### src/rtl/keypad_matrix_scanner.sv
// 4x4 keypad scanner: strobes one active-low column per dwell, resolves one key
// per 4-column frame and debounces presses and releases over whole frames.
module keypad_matrix_scanner #(
    parameter int unsigned SCAN_DIV = 1000,
    parameter int unsigned DEBOUNCE = 8
) (
    input  logic       clk,
    input  logic       rst,
    input  logic [3:0] row,
    output logic [3:0] col,
    output logic [3:0] key_code,
    output logic       key_valid,
    output logic       key_held
);

    localparam int unsigned DIV_W = $clog2(SCAN_DIV);
    localparam int unsigned CNT_W = $clog2(DEBOUNCE + 1);
    localparam logic [DIV_W-1:0] DIV_LAST = DIV_W'(SCAN_DIV - 1);
    localparam logic [CNT_W-1:0] CNT_MAX  = CNT_W'(DEBOUNCE);

    typedef enum logic [1:0] {
        ST_IDLE,
        ST_DEBOUNCE,
        ST_PRESSED
    } state_t;

    logic [3:0]       row_s1_q, row_s1_d;
    logic [3:0]       row_s2_q, row_s2_d;
    logic [DIV_W-1:0] div_q, div_d;
    logic [3:0]       col_q, col_d;
    logic [1:0]       col_idx_q, col_idx_d;
    logic [1:0]       hits_q, hits_d;
    logic [3:0]       first_q, first_d;
    state_t           state_q, state_d;
    logic [3:0]       cand_q, cand_d;
    logic [CNT_W-1:0] match_cnt_q, match_cnt_d;
    logic [CNT_W-1:0] rel_cnt_q, rel_cnt_d;
    logic [3:0]       key_code_q, key_code_d;
    logic             key_valid_q, key_valid_d;
    logic             key_held_q, key_held_d;

    logic             sample;
    logic             frame_end;
    logic [2:0]       col_hits;
    logic [1:0]       low_row;
    logic             low_found;
    logic [2:0]       hits_sum;
    logic [1:0]       hits_new;
    logic [3:0]       first_new;
    logic             frame_key;
    logic [CNT_W-1:0] match_next;
    logic [CNT_W-1:0] rel_next;

    always_comb begin
        row_s1_d    = row;
        row_s2_d    = row_s1_q;
        div_d       = div_q;
        col_d       = col_q;
        col_idx_d   = col_idx_q;
        hits_d      = hits_q;
        first_d     = first_q;
        state_d     = state_q;
        cand_d      = cand_q;
        match_cnt_d = match_cnt_q;
        rel_cnt_d   = rel_cnt_q;
        key_code_d  = key_code_q;
        key_valid_d = 1'b0;
        key_held_d  = key_held_q;

        sample    = (div_q == DIV_LAST);
        frame_end = sample && (col_idx_q == 2'd3);

        col_hits  = '0;
        low_row   = '0;
        low_found = 1'b0;
        for (int unsigned i = 0; i < 4; i++) begin
            if (!row_s2_q[i]) begin
                col_hits = col_hits + 3'd1;
                if (!low_found) begin
                    low_row   = 2'(i);
                    low_found = 1'b1;
                end
            end
        end

        // Hit count saturates at 2: anything above one key is a reject.
        hits_sum  = {1'b0, hits_q} + col_hits;
        hits_new  = (hits_sum > 3'd1) ? 2'd2 : hits_sum[1:0];
        first_new = (hits_q == 2'd0 && low_found) ? {low_row, col_idx_q} : first_q;
        frame_key = frame_end && (hits_new == 2'd1);

        match_next = (match_cnt_q == CNT_MAX) ? CNT_MAX : match_cnt_q + 1'b1;
        rel_next   = (rel_cnt_q == CNT_MAX) ? CNT_MAX : rel_cnt_q + 1'b1;

        if (sample) begin
            div_d     = '0;
            col_d     = {col_q[2:0], col_q[3]};
            col_idx_d = col_idx_q + 2'd1;
            if (frame_end) begin
                hits_d  = '0;
                first_d = '0;
            end else begin
                hits_d  = hits_new;
                first_d = first_new;
            end
        end else begin
            div_d = div_q + 1'b1;
        end

        if (frame_end) begin
            unique case (state_q)
                ST_IDLE: begin
                    if (frame_key) begin
                        cand_d      = first_new;
                        match_cnt_d = CNT_W'(1);
                        if (DEBOUNCE == 1) begin
                            state_d     = ST_PRESSED;
                            key_code_d  = first_new;
                            key_valid_d = 1'b1;
                            key_held_d  = 1'b1;
                            rel_cnt_d   = '0;
                        end else begin
                            state_d = ST_DEBOUNCE;
                        end
                    end
                end
                ST_DEBOUNCE: begin
                    if (frame_key && first_new == cand_q) begin
                        match_cnt_d = match_next;
                        if (match_next == CNT_MAX) begin
                            state_d     = ST_PRESSED;
                            key_code_d  = cand_q;
                            key_valid_d = 1'b1;
                            key_held_d  = 1'b1;
                            rel_cnt_d   = '0;
                        end
                    end else begin
                        state_d     = ST_IDLE;
                        match_cnt_d = '0;
                    end
                end
                ST_PRESSED: begin
                    if (frame_key && first_new == cand_q) begin
                        rel_cnt_d = '0;
                    end else if (rel_next == CNT_MAX) begin
                        state_d     = ST_IDLE;
                        key_held_d  = 1'b0;
                        match_cnt_d = '0;
                        rel_cnt_d   = '0;
                    end else begin
                        rel_cnt_d = rel_next;
                    end
                end
                default: state_d = ST_IDLE;
            endcase
        end
    end

    always_ff @(posedge clk) begin
        if (rst) begin
            row_s1_q    <= 4'b1111;
            row_s2_q    <= 4'b1111;
            div_q       <= '0;
            col_q       <= 4'b1110;
            col_idx_q   <= '0;
            hits_q      <= '0;
            first_q     <= '0;
            state_q     <= ST_IDLE;
            cand_q      <= '0;
            match_cnt_q <= '0;
            rel_cnt_q   <= '0;
            key_code_q  <= '0;
            key_valid_q <= 1'b0;
            key_held_q  <= 1'b0;
        end else begin
            row_s1_q    <= row_s1_d;
            row_s2_q    <= row_s2_d;
            div_q       <= div_d;
            col_q       <= col_d;
            col_idx_q   <= col_idx_d;
            hits_q      <= hits_d;
            first_q     <= first_d;
            state_q     <= state_d;
            cand_q      <= cand_d;
            match_cnt_q <= match_cnt_d;
            rel_cnt_q   <= rel_cnt_d;
            key_code_q  <= key_code_d;
            key_valid_q <= key_valid_d;
            key_held_q  <= key_held_d;
        end
    end

    assign col       = col_q;
    assign key_code  = key_code_q;
    assign key_valid = key_valid_q;
    assign key_held  = key_held_q;

endmodule

### config.mk
export PLATFORM = asap7
export DESIGN_NAME = keypad_matrix_scanner
export DESIGN_NICKNAME = d
export VERILOG_FILES = /design/src/rtl/keypad_matrix_scanner.sv
export SDC_FILE = /design/constraint.sdc
export NUM_CORES = 1
export LEC_CHECK = 0
export BUFFER_PORTS_ARGS = -buffer_cell BUFx2_ASAP7_75t_R
export CAP_MARGIN = 5
export CORE_UTILIZATION = 46
export CORNER = TC
export CTS_BUF_LIST = BUFx8_ASAP7_75t_R BUFx16f_ASAP7_75t_R
export DETAILED_ROUTE_END_ITERATION = 8
export SLEW_MARGIN = 20
export SYNTH_ARGS = -nofsm -noshare
export SYNTH_HDL_FRONTEND = slang
export SYNTH_SLANG_ARGS = --single-unit
### constraint.sdc
# times in ps, capacitances in fF
create_clock -name clk -period 860 [get_ports clk]
set_input_delay 129 -clock clk [delete_from_list [all_inputs] [get_ports clk]]
set_output_delay 129 -clock clk [all_outputs]
set_load 0.5 [all_outputs]
==> results.py, run 1 <==
metrics = {
    "clocking": {
        "cts_hold_buf": 0,
        "clockRootBuffer": "BUFx8",
        "clkTransAtPathRegs_ps": 19,
        "cts_max_level": 2,
        "cts_tree": "done",
        "cts.path.max_buffers": 2,
        "cts.sinks": 50,
        "clkLatencyLatePin_ps": 50,
        "post_cts_resized": 0,
        "numCtsBuffers": 5,
        "postCtsSetupBuffers": 0,
    },
    "route": {
        "drt_wl_total_um": 653,
        "wl_m3_um": 325,
        "wl_per_cell_um": 1.696,
        "first_iter_violations": 69,
        "drc_errors": 0,
        "wl_m4_um": 36,
        "ant_nets": 0,
        "vias_per_cell": 6.894,
        "num_vias": 2654,
        "first_pass_iters": 2,
        "wl_m2_um": 279,
    },
    "timing": {
        "hold_viol": 0,
        "maxSlewHeadroom_pct": 38.59,
        "period_share_pct": 44.68,
        "drv_slew": 0,
        "skew_ps": 3.583,
        "rsz0062_at_grt": "false",
        "setup_violations": 0,
        "hold_ws_ps": 44.01,
        "period_needed_ps": 384.3,
        "clock.fmax_ghz": 2.602,
        "setup_tns_ps": 0,
        "tightest_slew_ps": 196.5,
    },
    "critical_path": {
        "crit_arrival_ps": 429,
        "slowest_stage": "DFFHQNx1",
        "path_cells": "OR4x1 -> AND3x1 -> AO21x2 -> AOI221x1 -> AND4x1 -> AOI21x1 -> AO32x2",
        "crit_type": "flop to flop",
        "critPathRequiredTime_ps": 905,
        "slowest_delay_ps": 80,
        "cp-end-kind": "flop",
        "path_max_fanout": 9,
        "critPathLaunchType": "flop",
    },
    "yosys": {
        "synth.largest_area_cell": "DFFHQNx1",
        "ys_ff_latch": 50,
        "ys_types": 43,
        "synth_most_common_cell": "DFFHQNx1",
        "synth_area_leaders": "DFFHQNx1 37%, NAND2x1 5.3%, AND3x1 4.4%",
        "syn-instance-count": 307,
        "ys_seq_area_share_pct": 36.85,
        "ys_warn_count": 1,
        "synthesis.nets": 313,
        "synthArstFlopShare_pct": 0,
        "netlist_area_um2": 39.57,
        "synthTopCellsByCount": "50 x DFFHQNx1, 39 x INVx1, 24 x NAND2x1",
        "yosys_most_used_dff": "DFFHQNx1",
        "syn_area_per_cell_um2": 0.1289,
        "synth.top_cell.area_share_pct": 36.85,
    },
    "grt": {
        "globalRouteTotalUtil_pct": 6.615,
        "grt_pass1_wl_um": 1097,
        "grt_overflow_total": 0,
        "grt_max_degree": 31,
        "grt_pass1_vias": 2452,
    },
    "layout": {
        "layout-drive-gt1-share_pct": 27.76,
        "antenna_cells": 0,
        "area_delta_synth_final_pct": 7.775,
        "nFillCells": 450,
        "stdcell_area_um2": 42.65,
        "num-nets-final": 322,
    },
    "die": {
        "initial_core_util_pct": 46.68,
        "io_pins": 16,
        "core_area_um2": 84.77,
        "fp.dieH_um": 11.27,
        "dieArea_um2": 127.1,
        "die_x_um": 11.27,
        "std_cell_rows": 34,
    },
    "status": {
        "outcome": "finished, final reports clean",
    },
    "pwr": {
        "peakVddDrop_mv": 1.206,
        "p_leak_nw": 38.45,
        "p_per_area_nw_per_um2": 3015,
    },
    "place": {
        "portBuffers": 15,
        "gp_congestion": 0.5673,
        "post_dp_cell_area_um2": 41.44,
        "hpwl_um": 498,
    },
    "worst_hold_path": {
        "hp-class": "flop to flop",
    },
    "run": {
        "maxCapViolCount": 0,
    },
}
## where the power goes
group           total (W)  internal, W  switching (W)
combinational  0.00000969   0.00000425     0.00000541
clock           0.0000483    0.0000249      0.0000234
sequential      0.0000706    0.0000694     0.00000116
total            0.000129    0.0000985      0.0000300
## sequential cells by signal, summed over array words and instances, names as in the netlist
| signal | flops |
|---|---|
| cand_q | 4 |
| col | 4 |
| col_idx_q | 2 |
| div_q | 10 |
| first_q | 4 |
| hits_q | 2 |
| key_code | 4 |
| key_held | 1 |
| key_valid | 1 |
| match_cnt_q | 4 |
| rel_cnt_q | 4 |
| row_s1_q | 4 |
| row_s2_q | 4 |
| state_q | 2 |
## cell families (layout without fill, tap and decap cells)
group | after synthesis | count (layout) | synth area share, %
and+or+nand+nor | 126 | 126 | 30.07
xor gates and xnor gates | 6 | 6 | 2.432
buffers and inverters | 52 | 62 | 7.369
AOI/OAI and AO/OA | 72 | 72 | 22.96
DFF | 50 | 50 | 36.85
adders and majority gates | 1 | 1 | 0.3316
## area by class of cell
type	instances	area, µm²	share of cell area [%]
Clock buffer	6	1.050	2.462
Clock inverter	2	0.1604	0.3761
Inverter	39	1.706	4.000
Multi-Input combinational cell	205	22.07	51.76
Sequential cell	50	14.58	34.19
Tap cell	68	1.983	4.650
Timing Repair Buffer	15	1.094	2.564
## worst max-delay path, delay by kind of cell (launching register included)
family / cells / cell delay, ps
flops: 1 / 80
compound gates: 4 / 140
simple gates: 3 / 157
## layout by cell type (no fill, tap or decap), types with 6 or more instances in the layout
| cell | Yosys | final |
|---|---|---|
| OR3x1 | 17 | 17 |
| OAI21x1 | 8 | 8 |
| AND3x1 | 20 | 20 |
| OA21x2 | 6 | 6 |
| OR2x2 | 15 | 15 |
| OA211x2 | 13 | 13 |
| AO32x1 | 7 | 7 |
| BUFx2 | 8 | 15 |
| NOR2x1 | 14 | 14 |
| BUFx8 | 0 | 6 |
| AND2x2 | 11 | 11 |
| AO21x1 | 15 | 15 |
| DFFHQNx1 | 50 | 50 |
| OR4x1 | 8 | 8 |
| INVx1 | 39 | 40 |
| NAND2x1 | 24 | 24 |
## path summary, 6_finish.rpt
kind,start,endpoint,slack [ps],depth (start not counted)
setup / recovery,row_s2_q[2]$_SDFF_PP1_,rel_cnt_q[0]$_SDFFE_PP0P_,476,7
hold / removal,row_s1_q[2]$_SDFF_PP1_,row_s2_q[2]$_SDFF_PP1_,44,1
setup reg to reg,row_s2_q[2]$_SDFF_PP1_,rel_cnt_q[0]$_SDFFE_PP0P_,476,7
hold reg to reg,row_s1_q[2]$_SDFF_PP1_,row_s2_q[2]$_SDFF_PP1_,44,1
## routing by layer
layer | global-route usage (%) | share of wire [%] | vias to the layer above
M7 | 0 | 0 | -
M6 | 0 | 0 | 0
M5 | 1.408 | 1.8 | 0
M4 | 1.937 | 5.5 | 12
M3 | 13.49 | 50 | 92
M2 | 15.26 | 43 | 1439
M1 | - | - | 1111
## through the flow
step	std cells	setup slack, ps	total power [W]	util (%)
6_report	385	475.7	0.0001286	50.31
3_5_place_dp	377	425.4	0.00008292	48.88
3_3_place_gp	377	427.9	0.00008286	48.88
5_1_grt	385	462.5	0.0001322	50.31
2_1_floorplan	307	518.0	0.00008192	-
4_1_cts	385	476.8	0.0001295	50.31
Note: power is estimated with default switching activity, not from simulation.
==> run 2: changes to the inputs <==
- clock period: 860 -> 390 ps (I/O delays scaled with it)
==> run 2 against run 1 <==
Effect of this change: combinational power up 130%; maximum frequency rose by 5.2%; utilization rose by 0.22 points; sequential share of layout area fell by 0.15 points; die area did not move; hold slack got worse by 16 ps; via count down 0.38%; final cell count up 0.78%; critical path depth did not move; routed wire length up 0.61%; sequential power increased by 120%; clock skew increased by 0.53 ps; critical path type unchanged.
==> results.py, run 2 (synthesized netlist as in run 1, its figures left out) <==
metrics = {
    "layout": {
        "largest_reg_flops": 10,
        "num-nets-final": 326,
        "final_cell_mix": "50 x DFFHQNx1, 39 x INVx1, 24 x NAND2x1",
        "regMostFlops": "div_q",
        "area_delta_synth_final_pct": 8.254,
        "nFillCells": 445,
        "final_common_cell": "DFFHQNx1",
        "antenna_cells": 0,
        "layout-drive-gt1-share_pct": 28.75,
    },
    "route": {
        "wl_per_cell_um": 1.693,
        "wl_m2_um": 286,
        "drt_wl_total_um": 657,
        "drc_errors": 0,
        "first_iter_violations": 90,
        "num_vias": 2644,
        "vias_per_cell": 6.814,
        "wl_m4_um": 32,
        "ant_nets": 0,
        "first_pass_iters": 3,
        "wl_m3_um": 327,
    },
    "timing": {
        "drv_slew": 0,
        "maxSlewHeadroom_pct": 75.29,
        "fin_ws_ps": 24.65,
        "rsz0062_at_grt": "false",
        "tightest_slew_ps": 79.07,
        "setup_violations": 0,
        "skew_ps": 4.111,
        "period_needed_ps": 365.3,
        "period_share_pct": 93.68,
        "hold_viol": 0,
        "setup_tns_ps": 0,
        "clock.fmax_ghz": 2.737,
    },
    "pwr": {
        "p_per_area_nw_per_um2": 6410,
        "p_leak_nw": 38.80,
        "peakVddDrop_mv": 1.901,
    },
    "clocking": {
        "post_cts_resized": 0,
        "numCtsBuffers": 5,
        "clkTransAtPathRegs_ps": 22,
        "cts.sinks": 50,
        "cts.path.max_buffers": 2,
        "cts_max_level": 2,
        "clockRootBuffer": "BUFx8",
        "cts_tree": "done",
        "clkLatencyLatePin_ps": 50,
        "postCtsSetupBuffers": 0,
        "cts_hold_buf": 0,
    },
    "critical_path": {
        "crit_arrival_ps": 402,
        "critPathLaunchType": "flop",
        "path_max_fanout": 9,
        "r2r-end": "state_q[0]$_SDFFE_PP0P_",
        "reg2regPathDepth": 7,
        "ff2ff_setup_slack_ps": 25,
        "cp-end-kind": "flop",
        "r2r_start": "row_s2_q[3]$_SDFF_PP1_",
        "critPathRequiredTime_ps": 426,
        "crit_type": "flop to flop",
    },
    "place": {
        "gp_congestion": 0.5715,
        "pre_cts_ws_ps": 27.82,
        "portBuffers": 15,
        "hpwl_um": 505,
    },
    "worst_hold_path": {
        "holdPathEnd": "row_s1_q[2]$_SDFF_PP1_",
        "hp-class": "input port to flop",
        "hold_depth": 2,
        "hp-start": "row[2]",
    },
    "die": {
        "core_area_um2": 84.77,
        "io_pins": 16,
        "fp.dieH_um": 11.27,
        "dieArea_um2": 127.1,
        "initial_core_util_pct": 46.68,
        "die_x_um": 11.27,
        "std_cell_rows": 34,
    },
    "grt": {
        "grt_pass1_wl_um": 1085,
        "grt_pass1_vias": 2426,
        "grt_max_degree": 24,
        "globalRouteTotalUtil_pct": 6.610,
        "grt_overflow_total": 0,
    },
    "run": {
        "maxCapViolCount": 0,
    },
    "status": {
        "outcome": "finished, final reports clean",
    },
}
[run 2: cell types whose count changed in the layout (fill, tap and decap cells not counted), sizes merged]
cell	change
BUF	+3
[run 2: power by group]
part / switching [W] / total [W] / internal, W
logic: 0.0000121 / 0.0000220 / 0.00000985
clock network: 0.0000506 / 0.0000972 / 0.0000465
registers: 0.00000240 / 0.000155 / 0.000153
total: 0.0000652 / 0.000275 / 0.000209
[run 2: cell type report]
class | count | area (µm²) | area share (%)
Multi-Input combinational cell | 205 | 22.07 | 51.53
Sequential cell | 50 | 14.58 | 34.04
Tap cell | 68 | 1.983 | 4.629
Inverter | 39 | 1.706 | 3.982
Timing Repair Buffer | 19 | 1.443 | 3.370
Clock buffer | 5 | 0.8748 | 2.042
Clock inverter | 2 | 0.1750 | 0.4084
[run 2: worst max path at each step]
stage,depth (start not counted),slack (ps),to,startpoint
6_report,7,25,state_q[0]$_SDFFE_PP0P_,row_s2_q[3]$_SDFF_PP1_
5_1_grt,7,15,state_q[0]$_SDFFE_PP0P_,row_s2_q[3]$_SDFF_PP1_
4_1_cts,7,30,state_q[0]$_SDFFE_PP0P_,row_s2_q[3]$_SDFF_PP1_
3_5_place_dp,7,28,state_q[0]$_SDFFE_PP0P_,row_s2_q[3]$_SDFF_PP1_
3_3_place_gp,7,34,match_cnt_q[3]$_SDFFE_PP0P_,row_s2_q[3]$_SDFF_PP1_
2_1_floorplan,8,48,state_q[0]$_SDFFE_PP0P_,hits_q[0]$_SDFFE_PP0P_
[run 2: worst max-delay path, stage by stage (launching register included)]
cell and delay, ps:
DFFHQNx1 82, OR4x1 57, NAND2x1 27, AO21x2 31, AOI221x1 39, AND4x1 48, OR5x1 55, OAI21x1 10
[run 2: metal layers]
layer	part of all wire, %	global-route usage [%]	vias up
M7	0	0	-
M6	0	0	0
M5	1.5	1.340	0
M4	4.9	1.647	15
M3	50	13.67	89
M2	44	15.36	1422
M1	-	-	1118
[run 2: per-stage QoR]
| stage | utilization (%) | hold WS [ps] | cell area (µm²) | total power, W | std cells |
|---|---|---|---|---|---|
| floorplan | - | 45.68 | 39.57 | 0.0001806 | 307 |
| global placement | 49.29 | 45.72 | 41.79 | 0.0001832 | 381 |
| detailed placement | 49.29 | 45.91 | 41.79 | 0.0001833 | 381 |
| CTS | 50.53 | 28.98 | 42.84 | 0.0002768 | 388 |
| global route | 50.53 | 27.44 | 42.84 | 0.0002812 | 388 |
| finish | 50.53 | 28.16 | 42.84 | 0.0002746 | 388 |
